File: config.mk
export PLATFORM = asap7
export DESIGN_NAME = mc_control_fsm_flat
export DESIGN_NICKNAME = d
export VERILOG_FILES = /design/src/rtl/mc_control_fsm_if.sv /design/src/rtl/mc_control_fsm.sv /design/src/flat_wrapper.sv
export SDC_FILE = /design/constraint.sdc
export NUM_CORES = 1
export LEC_CHECK = 0
export ABC_CLOCK_PERIOD_IN_PS = 350
export BUFFER_PORTS_ARGS = -buffer_cell BUFx2_ASAP7_75t_R
export CAP_MARGIN = 20
export CORE_ASPECT_RATIO = 1.2
export CORE_MARGIN = 1
export CORE_UTILIZATION = 57
export CORNER = BC
export DETAILED_ROUTE_END_ITERATION = 7
export PLACE_DENSITY = 0.82
export REMOVE_ABC_BUFFERS = 1
export SLEW_MARGIN = 0
export SYNTH_ARGS = -nofsm -noshare
export SYNTH_HDL_FRONTEND = slang
export SYNTH_SLANG_ARGS = --single-unit
File: constraint.sdc
# times in ps, capacitances in fF
create_clock -name clk -period 350 [get_ports clk]
set_clock_uncertainty 20 [all_clocks]
set_input_delay 70 -clock clk [delete_from_list [all_inputs] [get_ports clk]]
set_output_delay 70 -clock clk [all_outputs]
set_load 5 [all_outputs]
File: src/rtl/mc_control_fsm_if.sv
// Bus between the multicycle control FSM and its datapath: opcode and memory
// handshake in, datapath steering and status out.
interface mc_control_fsm_if;
  logic [6:0] op;
  logic       mem_ready;
  logic       Branch;
  logic       PCUpdate;
  logic       RegWrite;
  logic       MemWrite;
  logic       IRWrite;
  logic       AdrSrc;
  logic [1:0] ResultSrc;
  logic [1:0] ALUSrcA;
  logic [1:0] ALUSrcB;
  logic [1:0] ALUOp;
  logic       mem_req;
  logic       retire;
  logic       fault;

  modport master (
    output op, mem_ready,
    input  Branch, PCUpdate, RegWrite, MemWrite, IRWrite, AdrSrc,
    input  ResultSrc, ALUSrcA, ALUSrcB, ALUOp, mem_req, retire, fault
  );

  modport slave (
    input  op, mem_ready,
    output Branch, PCUpdate, RegWrite, MemWrite, IRWrite, AdrSrc,
    output ResultSrc, ALUSrcA, ALUSrcB, ALUOp, mem_req, retire, fault
  );
endinterface

File: src/rtl/mc_control_fsm.sv
// Multicycle RISC-V style main controller with memory-stall timeout that
// halts in TRAP until reset.
module mc_control_fsm #(
  parameter int ENABLE_EXT = 1,
  parameter int MEM_WAIT   = 1,
  parameter int TIMEOUT    = 15
) (
  input  logic         clk,
  input  logic         reset,
  mc_control_fsm_if.slave bus
);

  typedef enum logic [3:0] {
    FETCH, DECODE, MEMADR, MEMREAD, MEMWB, MEMWRITE, EXECR, EXECI,
    ALUWB, JAL, BRANCH, JALR_A, JALR_B, LUI, AUIPC, TRAP
  } state_t;

  localparam logic [7:0] TMO = TIMEOUT[7:0];

  state_t     state;
  state_t     next;
  logic [7:0] stall_cnt;
  logic       ready;
  logic       mem_state;
  logic       enter_mem;
  logic       timed_out;

  function automatic state_t decode_op(input logic [6:0] opc);
    state_t s;
    case (opc)
      7'b0000011, 7'b0100011: s = MEMADR;
      7'b0110011:             s = EXECR;
      7'b0010011:             s = EXECI;
      7'b1101111:             s = JAL;
      7'b1100011:             s = BRANCH;
      7'b1100111:             s = (ENABLE_EXT != 0) ? JALR_A : TRAP;
      7'b0110111:             s = (ENABLE_EXT != 0) ? LUI : TRAP;
      7'b0010111:             s = (ENABLE_EXT != 0) ? AUIPC : TRAP;
      default:                s = TRAP;
    endcase
    return s;
  endfunction

  // Without wait support the memory is assumed to complete every cycle.
  assign ready     = (MEM_WAIT == 0) ? 1'b1 : bus.mem_ready;
  assign mem_state = (state == FETCH) || (state == MEMREAD) || (state == MEMWRITE);
  assign enter_mem = (next != state) &&
                     ((next == FETCH) || (next == MEMREAD) || (next == MEMWRITE));
  assign timed_out = !ready && (stall_cnt == TMO);

  always_ff @(posedge clk) begin
    if (reset) begin
      state     <= FETCH;
      stall_cnt <= '0;
    end else begin
      state <= next;
      if (ready || enter_mem)
        stall_cnt <= '0;
      else if (mem_state)
        stall_cnt <= stall_cnt + 8'd1;
    end
  end

  always_comb begin
    next          = state;
    bus.Branch    = 1'b0;
    bus.PCUpdate  = 1'b0;
    bus.RegWrite  = 1'b0;
    bus.MemWrite  = 1'b0;
    bus.IRWrite   = 1'b0;
    bus.AdrSrc    = 1'b0;
    bus.ResultSrc = 2'b00;
    bus.ALUSrcA   = 2'b00;
    bus.ALUSrcB   = 2'b00;
    bus.ALUOp     = 2'b00;
    bus.mem_req   = 1'b0;
    bus.retire    = 1'b0;
    bus.fault     = 1'b0;
    case (state)
      FETCH: begin
        bus.mem_req   = 1'b1;
        bus.ALUSrcB   = 2'b10;
        bus.ResultSrc = 2'b10;
        bus.IRWrite   = ready;
        bus.PCUpdate  = ready;
        if (ready)          next = DECODE;
        else if (timed_out) next = TRAP;
      end
      DECODE: begin
        bus.ALUSrcA = 2'b01;
        bus.ALUSrcB = 2'b01;
        next        = decode_op(bus.op);
      end
      MEMADR: begin
        bus.ALUSrcA = 2'b10;
        bus.ALUSrcB = 2'b01;
        next        = (bus.op == 7'b0000011) ? MEMREAD : MEMWRITE;
      end
      MEMREAD: begin
        bus.AdrSrc  = 1'b1;
        bus.mem_req = 1'b1;
        if (ready)          next = MEMWB;
        else if (timed_out) next = TRAP;
      end
      MEMWB: begin
        bus.ResultSrc = 2'b01;
        bus.RegWrite  = 1'b1;
        bus.retire    = 1'b1;
        next          = FETCH;
      end
      MEMWRITE: begin
        bus.AdrSrc   = 1'b1;
        bus.mem_req  = 1'b1;
        bus.MemWrite = ready;
        bus.retire   = ready;
        if (ready)          next = FETCH;
        else if (timed_out) next = TRAP;
      end
      EXECR: begin
        bus.ALUSrcA = 2'b10;
        bus.ALUOp   = 2'b10;
        next        = ALUWB;
      end
      EXECI: begin
        bus.ALUSrcA = 2'b10;
        bus.ALUSrcB = 2'b01;
        bus.ALUOp   = 2'b10;
        next        = ALUWB;
      end
      ALUWB: begin
        bus.RegWrite = 1'b1;
        bus.retire   = 1'b1;
        next         = FETCH;
      end
      JAL: begin
        bus.ALUSrcA  = 2'b01;
        bus.ALUSrcB  = 2'b10;
        bus.PCUpdate = 1'b1;
        next         = ALUWB;
      end
      BRANCH: begin
        bus.ALUSrcA = 2'b10;
        bus.ALUOp   = 2'b01;
        bus.Branch  = 1'b1;
        bus.retire  = 1'b1;
        next        = FETCH;
      end
      JALR_A: begin
        bus.ALUSrcA = 2'b10;
        bus.ALUSrcB = 2'b01;
        next        = JALR_B;
      end
      JALR_B: begin
        bus.ALUSrcA  = 2'b01;
        bus.ALUSrcB  = 2'b10;
        bus.PCUpdate = 1'b1;
        next         = ALUWB;
      end
      LUI: begin
        bus.ALUSrcA = 2'b11;
        bus.ALUSrcB = 2'b01;
        next        = ALUWB;
      end
      AUIPC: begin
        bus.ALUSrcA = 2'b01;
        bus.ALUSrcB = 2'b01;
        next        = ALUWB;
      end
      default: begin
        bus.fault = 1'b1;
        next      = TRAP;
      end
    endcase
  end

endmodule

File: src/flat_wrapper.sv
// flat-port wrapper written by rule: the top's interface ports become plain ports
module mc_control_fsm_flat 
#(
  parameter int ENABLE_EXT = 1,
  parameter int MEM_WAIT   = 1,
  parameter int TIMEOUT    = 15
)
  (clk, reset, bus_op, bus_mem_ready, bus_Branch, bus_PCUpdate, bus_RegWrite, bus_MemWrite, bus_IRWrite, bus_AdrSrc, bus_ResultSrc, bus_ALUSrcA, bus_ALUSrcB, bus_ALUOp, bus_mem_req, bus_retire, bus_fault);
  mc_control_fsm_if bus_i ();
  input  logic clk;
  input  logic reset;
  input wire logic [$bits(bus_i.op)-1:0] bus_op;
  input wire logic [$bits(bus_i.mem_ready)-1:0] bus_mem_ready;
  output wire logic [$bits(bus_i.Branch)-1:0] bus_Branch;
  output wire logic [$bits(bus_i.PCUpdate)-1:0] bus_PCUpdate;
  output wire logic [$bits(bus_i.RegWrite)-1:0] bus_RegWrite;
  output wire logic [$bits(bus_i.MemWrite)-1:0] bus_MemWrite;
  output wire logic [$bits(bus_i.IRWrite)-1:0] bus_IRWrite;
  output wire logic [$bits(bus_i.AdrSrc)-1:0] bus_AdrSrc;
  output wire logic [$bits(bus_i.ResultSrc)-1:0] bus_ResultSrc;
  output wire logic [$bits(bus_i.ALUSrcA)-1:0] bus_ALUSrcA;
  output wire logic [$bits(bus_i.ALUSrcB)-1:0] bus_ALUSrcB;
  output wire logic [$bits(bus_i.ALUOp)-1:0] bus_ALUOp;
  output wire logic [$bits(bus_i.mem_req)-1:0] bus_mem_req;
  output wire logic [$bits(bus_i.retire)-1:0] bus_retire;
  output wire logic [$bits(bus_i.fault)-1:0] bus_fault;
  assign bus_i.op = bus_op;
  assign bus_i.mem_ready = bus_mem_ready;
  assign bus_Branch = bus_i.Branch;
  assign bus_PCUpdate = bus_i.PCUpdate;
  assign bus_RegWrite = bus_i.RegWrite;
  assign bus_MemWrite = bus_i.MemWrite;
  assign bus_IRWrite = bus_i.IRWrite;
  assign bus_AdrSrc = bus_i.AdrSrc;
  assign bus_ResultSrc = bus_i.ResultSrc;
  assign bus_ALUSrcA = bus_i.ALUSrcA;
  assign bus_ALUSrcB = bus_i.ALUSrcB;
  assign bus_ALUOp = bus_i.ALUOp;
  assign bus_mem_req = bus_i.mem_req;
  assign bus_retire = bus_i.retire;
  assign bus_fault = bus_i.fault;
  mc_control_fsm #(.ENABLE_EXT(ENABLE_EXT), .MEM_WAIT(MEM_WAIT), .TIMEOUT(TIMEOUT)) u_core (.clk(clk), .reset(reset), .bus(bus_i));
endmodule
Yosys cells after proc, flatten, opt, wreduce, memory -nomap -nowiden
Index checks and enable logic that the tools add are counted.
Widths: inputs -> output; s select.
- register bits: 12
- output and inout bits: 17
- bits in writable memories: 0
- bits in latches: 0
- input bits: 10
- ROM bits: 0
- logic and storage cells: 74
- memories: 0
- order comparisons: 0
- bitwise logic cells: 0
- shift-type cells: 0
- div/mod/pow operators: 0
- add/sub/neg operators: 1
- multiplexer cells: 20
- multipliers: 0
- reduce and logical (&&, ||, !) cells: 24
- eq/ne operators: 27
- operators by type and width (kind ; number):
    $pmux 4 s8 ; 2
    $eq 4x4->1 const B ; 7
    $eq 7x6->1 const B ; 3
    $eq 7x7->1 const B ; 3
    $eq 4x3->1 const B ; 5
    $mux 4 ; 4
    $reduce_or 15->1 ; 1
    $eq 7x5->1 const B ; 2
    $eq 4x2->1 const B ; 3
    $pmux 2 s2 ; 3
    $reduce_or 2->1 ; 6
    $reduce_or 6->1 ; 2
    $reduce_or 3->1 ; 3
    $add 8x1->8 const B ; 1
    $eq 8x4->1 const B ; 1
    $logic_not 4->1 ; 2
    $eq 7x2->1 const B ; 1
    $mux 1 ; 7
    $pmux 2 s3 ; 1
    $logic_or 1x1->1 ; 5
    $reduce_or 5->1 ; 1
    $eq 4x1->1 const B ; 1
    $ne 4x4->1 ; 1
    $pmux 1 s2 ; 2
    4 further kinds ; 5

Longest topological paths before layout
Gate-level depths: netlist of the first run.
- depth in word-level cells: 11
- depth in mapped cells: 9
- gate-level depth less buffers: 7

Worst setup path before layout of the first run
Ideal clock, no wire load.
- path kind: input to register
- start: input bus_op[6]
- end: register u_core.stall_cnt[0]
- setup time: 15.1 ps
- stages on the path: 8
- path buffers: 1
- arrival: 236.6 ps
- path slack: 78.3 ps
- required time: 314.9 ps
- cell sequence: BUFx2 OR4x1 OR3x1 AOI22x1 OA31x2 AO21x1 AO21x1 AO21x2
- cells in the longest elaborated chain, start to end: 10
- elaborated cells between the ends (all ways): 22
- classes of those cells: 12 x eq/ne; 3 x mux; 7 x reduce/logical
- RTL lines (what ; line ; text):
    start, declared ; flat_wrapper.sv:12 ; input wire logic [$bits(bus_i.op)-1:0] bus_op;
    $eq 7x6->1 or $eq 7x2->1 (tied branches) ; mc_control_fsm.sv:30, mc_control_fsm.sv:97 ;
    $reduce_or 2->1 ; mc_control_fsm.sv:30 ; case (opc)
    $pmux 4 s8 ; mc_control_fsm.sv:30 ;
    $pmux 4 s8 * ; mc_control_fsm.sv:79 ; case (state)
    $eq 4x2->1 or $logic_not 4->1 (tied branches) ; mc_control_fsm.sv:48 ; ((next == FETCH) || (next == MEMREAD) || (next == MEMWRITE));
    $logic_or 1x1->1 (2 in a row) ; mc_control_fsm.sv:48 ;
    $logic_and 1x1->1 * ; mc_control_fsm.sv:47 ; assign enter_mem = (next != state) &&
    $logic_or 1x1->1 * ; mc_control_fsm.sv:57 ; if (ready || enter_mem)
    $reduce_or 2->1 (no source line) * ; -- ;
    end signal, assigned ; mc_control_fsm.sv:60 ; stall_cnt <= stall_cnt + 8'd1;
    end, declared ; mc_control_fsm.sv:22 ; logic [7:0] stall_cnt;
Mark *: on every way between the ends. The rest lies on a longest branch, timed or not.
A chain may end at the register's enable or synchronous reset.

Worst setup path in the final report of the first run
- start: register u_core.state[2]
- end: output bus_retire
- cells in the longest elaborated chain, start to end: 3
- elaborated cells between the ends (all ways): 6
- classes of those cells: 4 x eq/ne; 1 x mux; 1 x reduce/logical
- RTL lines (what ; line ; text):
    start, declared ; mc_control_fsm.sv:20 ; state_t state;
    start signal, assigned ; mc_control_fsm.sv:56 ; state <= next;
    $eq 4x3->1 or $eq 4x4->1 (tied branches) ; mc_control_fsm.sv:79 ;
    $reduce_or 3->1 (no source line) ; -- ;
    $pmux 1 s2 * ; mc_control_fsm.sv:79 ;
    end, declared ; flat_wrapper.sv:25 ; output wire logic [$bits(bus_i.retire)-1:0] bus_retire;
Marked as above.

==> results.md, run 1 <==
- Setup TNS: 0 ps
- Top cell type's share of synthesized area: 17.3%
- Cell Chain, Critical Path: INVx2, AND2x2, OA211x2, AO21x1, BUFx2
- Post-synth ARST share: 0%
- First-pass detailed-route iteration total: 3
- Synth cell types: 37
- CP top delay family: flip-flops
- Power Density: 21400 nW/µm²
- Warning count from the yosys run: 1
- Maximum vdd drop: 9480 µV
- Largest net degree at the start of global routing: 18
- Max Cap Violations: 0
- Placer Congestion: 0.526
- Core area: 33.5 µm²
- H-tree levels: 1
- DP HPWL: 349 µm
- CTS clk-pin slew, worst paths: 17 ps
- Drc violations: 0
- CTS buffer count: 3
- Gr ovfl total: 0
- Final Cell Area: 23.0 µm²
- Clock latency on the worst-skew pair: 31 ps
- Share of cells above drive strength 1: 49.5%
- Crit path buffers/inverters: 2
- CTS tree: built
- P&R area growth vs syn: 13.9%
- Antenna viol nets, final: 0
- Slew margin rel.: 76.8%
- LEAKAGE: 15.7 nW
- Max FO, Critical Path: 11
- FF+latch count, synth: 12
- Starting density of the core: 60.2%
- Root cell of the clock tree: BUFx2
- Site Rows: 23
- Hold Crit Start: reset
- Tightest Pin Transition: 74.1 ps
- Final critical-path setup slack: 44.1 ps
- Tcrit/Tclk final: 87.4%
- Final min period: 306 ps
- Place WS: 65.0 ps
- Slowest cell on the critical path: DFFHQNx1
- Setup Fix Bufs, Post-CTS: 0
- Inst Count DP: 240
- R2r startpoint: u_core.state[0]
- Wire per inst: 1.81 µm
- Seq/Total Area, Yosys: 17.3%
- Final Slew Violations: 0
- CP Launch Type: flip-flop
- Die height: 8.52 µm
- Routed WL: 441 µm
- Antenna cell count: 0
- Hold Fails Final Rpt: 0
- Post-Syn Area: 20.2 µm²
- # clock sinks: 12
- Max Fclk: 3.27 GHz
- IO buf count: 26
- Die footprint: 63.3 µm²
- Status: complete, no violations
- CTS max path bufs: 2
- Synthesized area per cell: 0.115 µm²
- CP arrival: 216 ps
- Cts hold-fix bufs: 0
- Via count: 1745
- Ys flop type: DFFHQNx1
- Area after DPL: 22.7 µm²
- DR iter-0 viols: 30
- Count leader, synth: OA211x2
- CP max stage delay: 67 ps
- CP startpoint: u_core.state[2]
- Hold Path Class: in -> reg
- Post_cts resized: 0
- Vias in the first global route: 1699
- Required @ worst endpoint: 260 ps
- Die W: 7.43 µm
- Post-Layout Cell Count: 244
- Synth area leader: DFFHQNx1
- Endpoint kind of the worst setup timing path: output pin
- Number of nets in the layout: 209
- Overall Global Routing Usage: 8.83%
- Critical path class: reg -> out
- Most frequent cells after synthesis: 20 x OA211x2, 14 x AND2x2, 13 x INVx1
- IO Count: 27
- RSZ-0062 raised after global routing: no
- Vias/cell: 7.15
- Top post-synthesis cells by area: DFFHQNx1 17%, OA211x2 12%, AND2x2 6.1%, AO21x1 5.2%, AND4x1 5.1%
- First-pass GRT wire length: 730 µm
- Post-Syn Instances: 176
- Setup violators final: 0
-- routing by layer --
layer	vias up	track usage (%)	routed length, µm
M1	694	-	-
M2	924	16.1	137
M3	114	20.6	242
M4	13	2.09	43
M5	0	3.76	17
M6	0	0	0
M7	-	0	0
-- report_power, final --
part / switching [mW] / total, mW / internal [mW]
sequential: 0.0210 / 0.0878 / 0.0668
clock: 0.0189 / 0.0373 / 0.0184
combinational: 0.209 / 0.367 / 0.158
total: 0.249 / 0.492 / 0.243
-- metrics by stage --
stage / power, mW / util (%) / hold slack (ps)
after floorplan: 0.380 / - / 46.4
after global placement: 0.452 / 67.6 / 61.9
after detailed placement: 0.455 / 67.6 / 62.7
after CTS: 0.492 / 68.6 / 27.6
after global routing: 0.508 / 68.6 / 26.1
final: 0.492 / 68.6 / 27.8
-- placed cells by master, fill, tap and decap left out, types with 3 or more instances in the layout --
| cell type | synthesis | final |
|---|---|---|
| DFFHQNx1 | 12 | 12 |
| INVx1 | 13 | 13 |
| OR5x1 | 3 | 3 |
| AND4x1 | 10 | 10 |
| BUFx2 | 8 | 29 |
| OA211x2 | 20 | 20 |
| BUFx3 | 1 | 4 |
| AO21x1 | 12 | 12 |
| AND2x2 | 14 | 14 |
| OR2x2 | 3 | 3 |
| XOR2x2 | 3 | 3 |
| AND3x1 | 9 | 9 |
| NAND2x1 | 8 | 8 |
| INVx2 | 3 | 3 |
| XNOR2x2 | 3 | 3 |
| OA21x2 | 3 | 3 |
| NOR2x1 | 8 | 8 |
| OR3x1 | 5 | 5 |
| OAI21x1 | 3 | 3 |
| AO21x2 | 8 | 8 |
| OR4x1 | 4 | 4 |
-- worst paths after layout --
| check | end | slack (ps) | cells past startpoint |
|---|---|---|---|
| worst max-delay path | bus_retire | 44 | 5 |
| worst min-delay path | u_core.state[0] | 28 | 2 |
| worst max register to register | u_core.stall_cnt[0] | 70 | 8 |
| worst min register to register | u_core.stall_cnt[7] | 67 | 3 |
-- sequential cells by signal, indices dropped and copies added, names as in the netlist --
signal            flops
u_core.stall_cnt      8
u_core.state          4
-- cell families after synthesis --
kind of cell           after synthesis  synth area share, %
AO/OA/AOI/OAI                       56                 32.7
flip-flops                          12                 17.3
buffers and inverters               28                 9.17
AND/OR/NAND/NOR                     72                 34.3
XOR/XNOR                             8                 6.50
-- final cells by class --
cell class / count / area, µm²
Timing Repair Buffer: 30 / 2.25
Clock buffer: 4 / 0.335
Inverter: 16 / 0.744
Sequential cell: 12 / 3.50
Fill cell: 195 / 10.5
Multi-Input combinational cell: 136 / 14.8
Tap cell: 46 / 1.34
Power figures use the tool's default switching activity.
==> inputs of run 2 (changes only) <==
--- a/config.mk
+++ b/config.mk
@@ -6,16 +6,17 @@
 export NUM_CORES = 1
 export LEC_CHECK = 0
 export ABC_CLOCK_PERIOD_IN_PS = 350
-export BUFFER_PORTS_ARGS = -buffer_cell BUFx2_ASAP7_75t_R
+export BUFFER_PORTS_ARGS = -buffer_cell BUFx3_ASAP7_75t_R
 export CAP_MARGIN = 20
 export CORE_ASPECT_RATIO = 1.2
 export CORE_MARGIN = 1
 export CORE_UTILIZATION = 57
 export CORNER = BC
 export DETAILED_ROUTE_END_ITERATION = 7
+export GPL_TIMING_DRIVEN = 1
 export PLACE_DENSITY = 0.82
 export REMOVE_ABC_BUFFERS = 1
-export SLEW_MARGIN = 0
+export SLEW_MARGIN = 5
 export SYNTH_ARGS = -nofsm -noshare
 export SYNTH_HDL_FRONTEND = slang
 export SYNTH_SLANG_ARGS = --single-unit
==> run 2 against run 1 <==
Cell count shrank 0.82%. Combinational power grew 4%. Routed wire length shrank 1.8%. Core utilization grew 0.52 points. Critical path depth is the same. Total power grew 1.7%. Non-clock buffer count shrank 1. Register-to-register slack lost 8 ps. Setup slack gained 3.3 ps. Clock-buffer cell count shrank 1. Critical path type unchanged. Largest power group unchanged.
==> results.md, run 2 (same netlist as run 1, synthesis figures left out) <==
- Net Sw Frac: 50.2%
- Post_cts resized: 0
- Final Slew Violations: 0
- Antenna cell count: 0
- # clock sinks: 12
- Setup TNS: 0 ps
- Area after DPL: 23.0 µm²
- Via count: 1731
- H-tree levels: 1
- Pint: 0.249 mW
- P&R area growth vs syn: 14.8%
- CTS tree: built
- Max reg flops: 8
- Die W: 7.43 µm
- Die height: 8.52 µm
- Root cell of the clock tree: BUFx2
- Endpoint kind of the worst setup timing path: output pin
- R2r startpoint: u_core.state[1]
- Comb pwr share: 76.6%
- Antenna viol nets, final: 0
- Sw power: 0.251 mW
- Vias/cell: 7.15
- Clock power share: 5.7%
- Clock latency on the worst-skew pair: 30 ps
- Final Cell Area: 23.2 µm²
- Commonest non-fill, non-tap cell in the layout: BUFx3
- Status: complete, no violations
- Final min period: 303 ps
- Core area: 33.5 µm²
- CP arrival: 213 ps
- Power Density: 21600 nW/µm²
- Cts hold-fix bufs: 0
- Number of nets in the layout: 208
- Routed WL: 433 µm
- Final critical-path setup slack: 47.4 ps
- RSZ-0062 raised after global routing: no
- First-pass detailed-route iteration total: 2
- Vias in the first global route: 1645
- Share of cells above drive strength 1: 49.0%
- Die footprint: 63.3 µm²
- Required @ worst endpoint: 260 ps
- CTS buffer count: 3
- Drc violations: 0
- Critical path class: reg -> out
- Slew margin rel.: 73.7%
- Setup Fix Bufs, Post-CTS: 0
- CTS max path bufs: 2
- IO buf count: 26
- Largest net degree at the start of global routing: 18
- IO Count: 27
- Site Rows: 23
- Setup violators final: 0
- R2R cell count: 7
- Hold Path Class: in -> reg
- Hold Crit Start: reset
- Gr ovfl total: 0
- CP Launch Type: flip-flop
- Placer Congestion: 0.532
- WHS Path Cells: 2
- Hold Fails Final Rpt: 0
- Most frequent cells in the layout: 29 x BUFx3, 20 x OA211x2, 14 x AND2x2
- Critical R2R Capture: u_core.stall_cnt[7]
- DR iter-0 viols: 43
- Max FO, Critical Path: 11
- Maximum vdd drop: 10800 µV
- Biggest regs: u_core.stall_cnt (8), u_core.state (4)
- Total power: 0.500 mW
- Starting density of the core: 60.2%
- DP HPWL: 339 µm
- Tcrit/Tclk final: 86.5%
- Hold endpoint: u_core.state[0]
- CTS clk-pin slew, worst paths: 16 ps
- Max Fclk: 3.30 GHz
- First-pass GRT wire length: 724 µm
- Largest Register: u_core.stall_cnt
- Overall Global Routing Usage: 8.63%
- Tightest Pin Transition: 84.1 ps
- Reg2Reg Setup Slack: 62 ps
- Place WS: 62.7 ps
- Max Cap Violations: 0
- Wire per inst: 1.79 µm
- Flop pwr share: 17.7%
- LEAKAGE: 16.1 nW
run 2: cell types whose count changed in the layout (fill, tap and decap cells not counted), sizes merged:
cell,previous run,this run
BUF,34,32
run 2: stage by stage:
stage / instances / utilization [%] / hold WS [ps]
floorplan: 164 / - / 46.4
global placement: 239 / 68.5 / 59.5
detailed placement: 239 / 68.5 / 60.6
CTS: 242 / 69.1 / 26.2
global route: 242 / 69.1 / 26.0
finish: 242 / 69.1 / 26.8
run 2: layer usage:
metal	global-route usage [%]	wire length [µm]	vias up	share of wire (%)
M1	-	-	689	-
M3	19.4	231	91	53
M6	0	0	0	0
M7	0	0	-	0
M2	17.3	156	938	36
M4	2.02	30	13	6.9
M5	2.87	14	0	3.2
run 2: cell type report:
cell class / instances / area (µm²)
multi-input combinational: 136 / 14.8
sequential: 12 / 3.50
tap: 46 / 1.34
inverter: 16 / 0.744
timing repair buffer: 29 / 2.54
clock buffer: 3 / 0.219
fill: 197 / 10.4
run 2: power by group through the flow:
stage          clock [mW]  combinational [mW]  sequential (mW)
6_report           0.0283               0.383           0.0886
5_1_grt            0.0299               0.395           0.0896
4_1_cts            0.0285               0.383           0.0885
3_5_place_dp            0               0.381           0.0902
3_3_place_gp            0               0.378           0.0901
2_1_floorplan           0               0.279            0.100
run 2: worst max-delay path by stage:
stage                    startpoint             endpoint  slack (ps)  cells after the start
global placement    u_core.state[1]  u_core.stall_cnt[1]          66                      7
finish              u_core.state[2]           bus_retire          47                      5
global route        u_core.state[2]           bus_retire          41                      5
CTS                 u_core.state[2]           bus_retire          49                      5
detailed placement  u_core.state[1]  u_core.stall_cnt[7]          63                      7
floorplan           u_core.state[0]  u_core.stall_cnt[0]          69                      7
run 2: worst max-delay path, stage by stage (launching register included):
cell	delay [ps]
DFFHQNx1	67
INVx2	26
AND2x2	26
OA211x2	27
AO21x1	16
BUFx3	17
==> inputs of run 3 (changes only) <==
==> constraint.sdc (replaced) <==
# times in ps, capacitances in fF
create_clock -name clk -period 350 [get_ports clk]
set_clock_uncertainty 20 [all_clocks]
set_input_delay 70 -clock clk [delete_from_list [all_inputs] [get_ports clk]]
set_output_delay 70 -clock clk [all_outputs]
set_load 10 [all_outputs]
==> run 3 against run 2 <==
Clock-buffer cell count rose by 1. Sequential cell count did not move. Core utilization rose by 0.35 points. Via count rose by 3.4%. Setup slack got worse by 12 ps. Clock power rose by 30%. Sequential power rose by 4.0%. Total power rose by 14%. Sequential share of layout area fell by 0.076 points. Fmax fell by 3.9%. First-iteration DRC count rose by 2.3%.
==> results.md, run 3 (same netlist as run 1, synthesis figures left out) <==
- Antenna cell count: 0
- WL M2: 148 µm
- Endpoint kind of the worst setup timing path: output pin
- Clock latency on the worst-skew pair: 31 ps
- Comb pwr share: 77.4%
- Root cell of the clock tree: BUFx2
- Place WS: 62.5 ps
- Number of nets in the layout: 208
- Largest net degree at the start of global routing: 18
- Max reg flops: 8
- Vias in the first global route: 1663
- DR iter-0 viols: 44
- Reg2Reg Setup Slack: 60 ps
- Post_cts resized: 0
- Drc violations: 0
- Die W: 7.43 µm
- Setup violators final: 0
- R2R cell count: 7
- CP Launch Type: flip-flop
- Largest Register: u_core.stall_cnt
- Routed WL: 437 µm
- LEAKAGE: 16.2 nW
- Via count: 1790
- CTS buffer count: 3
- Critical R2R Capture: u_core.stall_cnt[4]
- CP top delay family: flip-flops
- Core area: 33.5 µm²
- Tcrit/Tclk final: 90.0%
- Tightest Pin Transition: 88.0 ps
- Setup Fix Bufs, Post-CTS: 0
- Cts hold-fix bufs: 0
- First-pass detailed-route iteration total: 4
- Net Sw Frac: 55.0%
- Cell Chain, Critical Path: INVx2, AND2x2, OA211x2, AO21x1, BUFx3
- Critical Path Stages: 5
- Power Density: 24500 nW/µm²
- Final min period: 315 ps
- Gr ovfl total: 0
- Hold Path Class: in -> reg
- H-tree levels: 1
- Wire per inst: 1.80 µm
- CP arrival: 225 ps
- Most frequent cells in the layout: 29 x BUFx3, 20 x OA211x2, 14 x AND2x2
- Antenna viol nets, final: 0
- Die footprint: 63.3 µm²
- Final critical-path setup slack: 35.1 ps
- Die height: 8.52 µm
- Share of cells above drive strength 1: 49.2%
- Slowest cell on the critical path: DFFHQNx1
- Overall Global Routing Usage: 8.69%
- Crit path to: bus_retire
- Crit path buffers/inverters: 2
- Flop pwr share: 16.1%
- Max Cap Violations: 0
- CTS tree: built
- CP startpoint: u_core.state[2]
- M3 Wirelength: 233 µm
- Final Slew Violations: 0
- CP max stage delay: 72 ps
- Hold Fails Final Rpt: 0
- CTS max path bufs: 2
- # clock sinks: 12
- IO Count: 27
- DP HPWL: 333 µm
- Maximum vdd drop: 14400 µV
- Max Fclk: 3.18 GHz
- Status: complete, no violations
- Biggest regs: u_core.stall_cnt (8), u_core.state (4)
- RSZ-0062 raised after global routing: no
- First-pass GRT wire length: 720 µm
- Critical path class: reg -> out
- DR top layer: M5
- Slew margin rel.: 72.5%
- IO buf count: 26
- Vias/cell: 7.37
- Starting density of the core: 60.2%
- Required @ worst endpoint: 260 ps
- Sw power: 0.315 mW
- R2r startpoint: u_core.state[1]
- Placer Congestion: 0.529
- Clock power share: 6.4%
- Site Rows: 23
- Commonest non-fill, non-tap cell in the layout: BUFx3
- CTS clk-pin slew, worst paths: 17 ps
- Pint: 0.257 mW
- WL M4: 37 µm
- Setup TNS: 0 ps
- Max FO, Critical Path: 12
- P&R area growth vs syn: 15.4%
## run 3: cell count changes in the layout (fill, tap and decap cells not counted), sizes merged
cell,delta
BUF,+1
## run 3: layout make-up
class	instances	area, µm²
Clock buffer	4	0.335
Fill cell	180	10.2
Tap cell	46	1.34
Multi-Input combinational cell	136	14.8
Timing Repair Buffer	29	2.54
Inverter	16	0.744
Sequential cell	12	3.50
## run 3: worst min-delay path by stage
stage / start / to / slack (ps) / cells after the start
5_1_grt: reset / u_core.state[0] / 24 / 2
2_1_floorplan: reset / u_core.state[0] / 46 / 1
3_5_place_dp: reset / u_core.state[0] / 60 / 2
3_3_place_gp: reset / u_core.state[0] / 60 / 2
6_report: reset / u_core.state[0] / 25 / 2
4_1_cts: reset / u_core.state[0] / 24 / 2
## run 3: power by group through the flow
| stage | clock network (mW) | registers, mW | logic (mW) |
|---|---|---|---|
| floorplan | 0 | 0.100 | 0.342 |
| global placement | 0 | 0.0930 | 0.437 |
| detailed placement | 0 | 0.0934 | 0.441 |
| CTS | 0.0371 | 0.0918 | 0.442 |
| global route | 0.0384 | 0.0932 | 0.455 |
| finish | 0.0368 | 0.0921 | 0.443 |
## run 3: metrics by stage
step	hold slack (ps)	utilization [%]	instances	total power, mW	instance area (µm²)
final	25.0	69.5	243	0.572	23.3
after global routing	24.1	69.5	243	0.587	23.3
after CTS	24.4	69.5	243	0.571	23.3
after detailed placement	59.9	68.5	239	0.534	23.0
after global placement	60.3	68.5	239	0.530	23.0
after floorplan	46.4	-	164	0.443	19.1
## run 3: metal layers
layer,vias up,track usage [%]
M1,690,-
M4,15,1.96
M7,-,0
M5,0,3.70
M2,964,17.6
M6,0,0
M3,121,18.8
## run 3: worst reg2reg max path: stages, from the launching register on
cell,delay [ps]
DFFHQNx1,74
NOR2x1,35
AND2x2,23
OA211x2,26
AO211x2,23
OR4x2,42
OA211x2,29
AO21x2,17
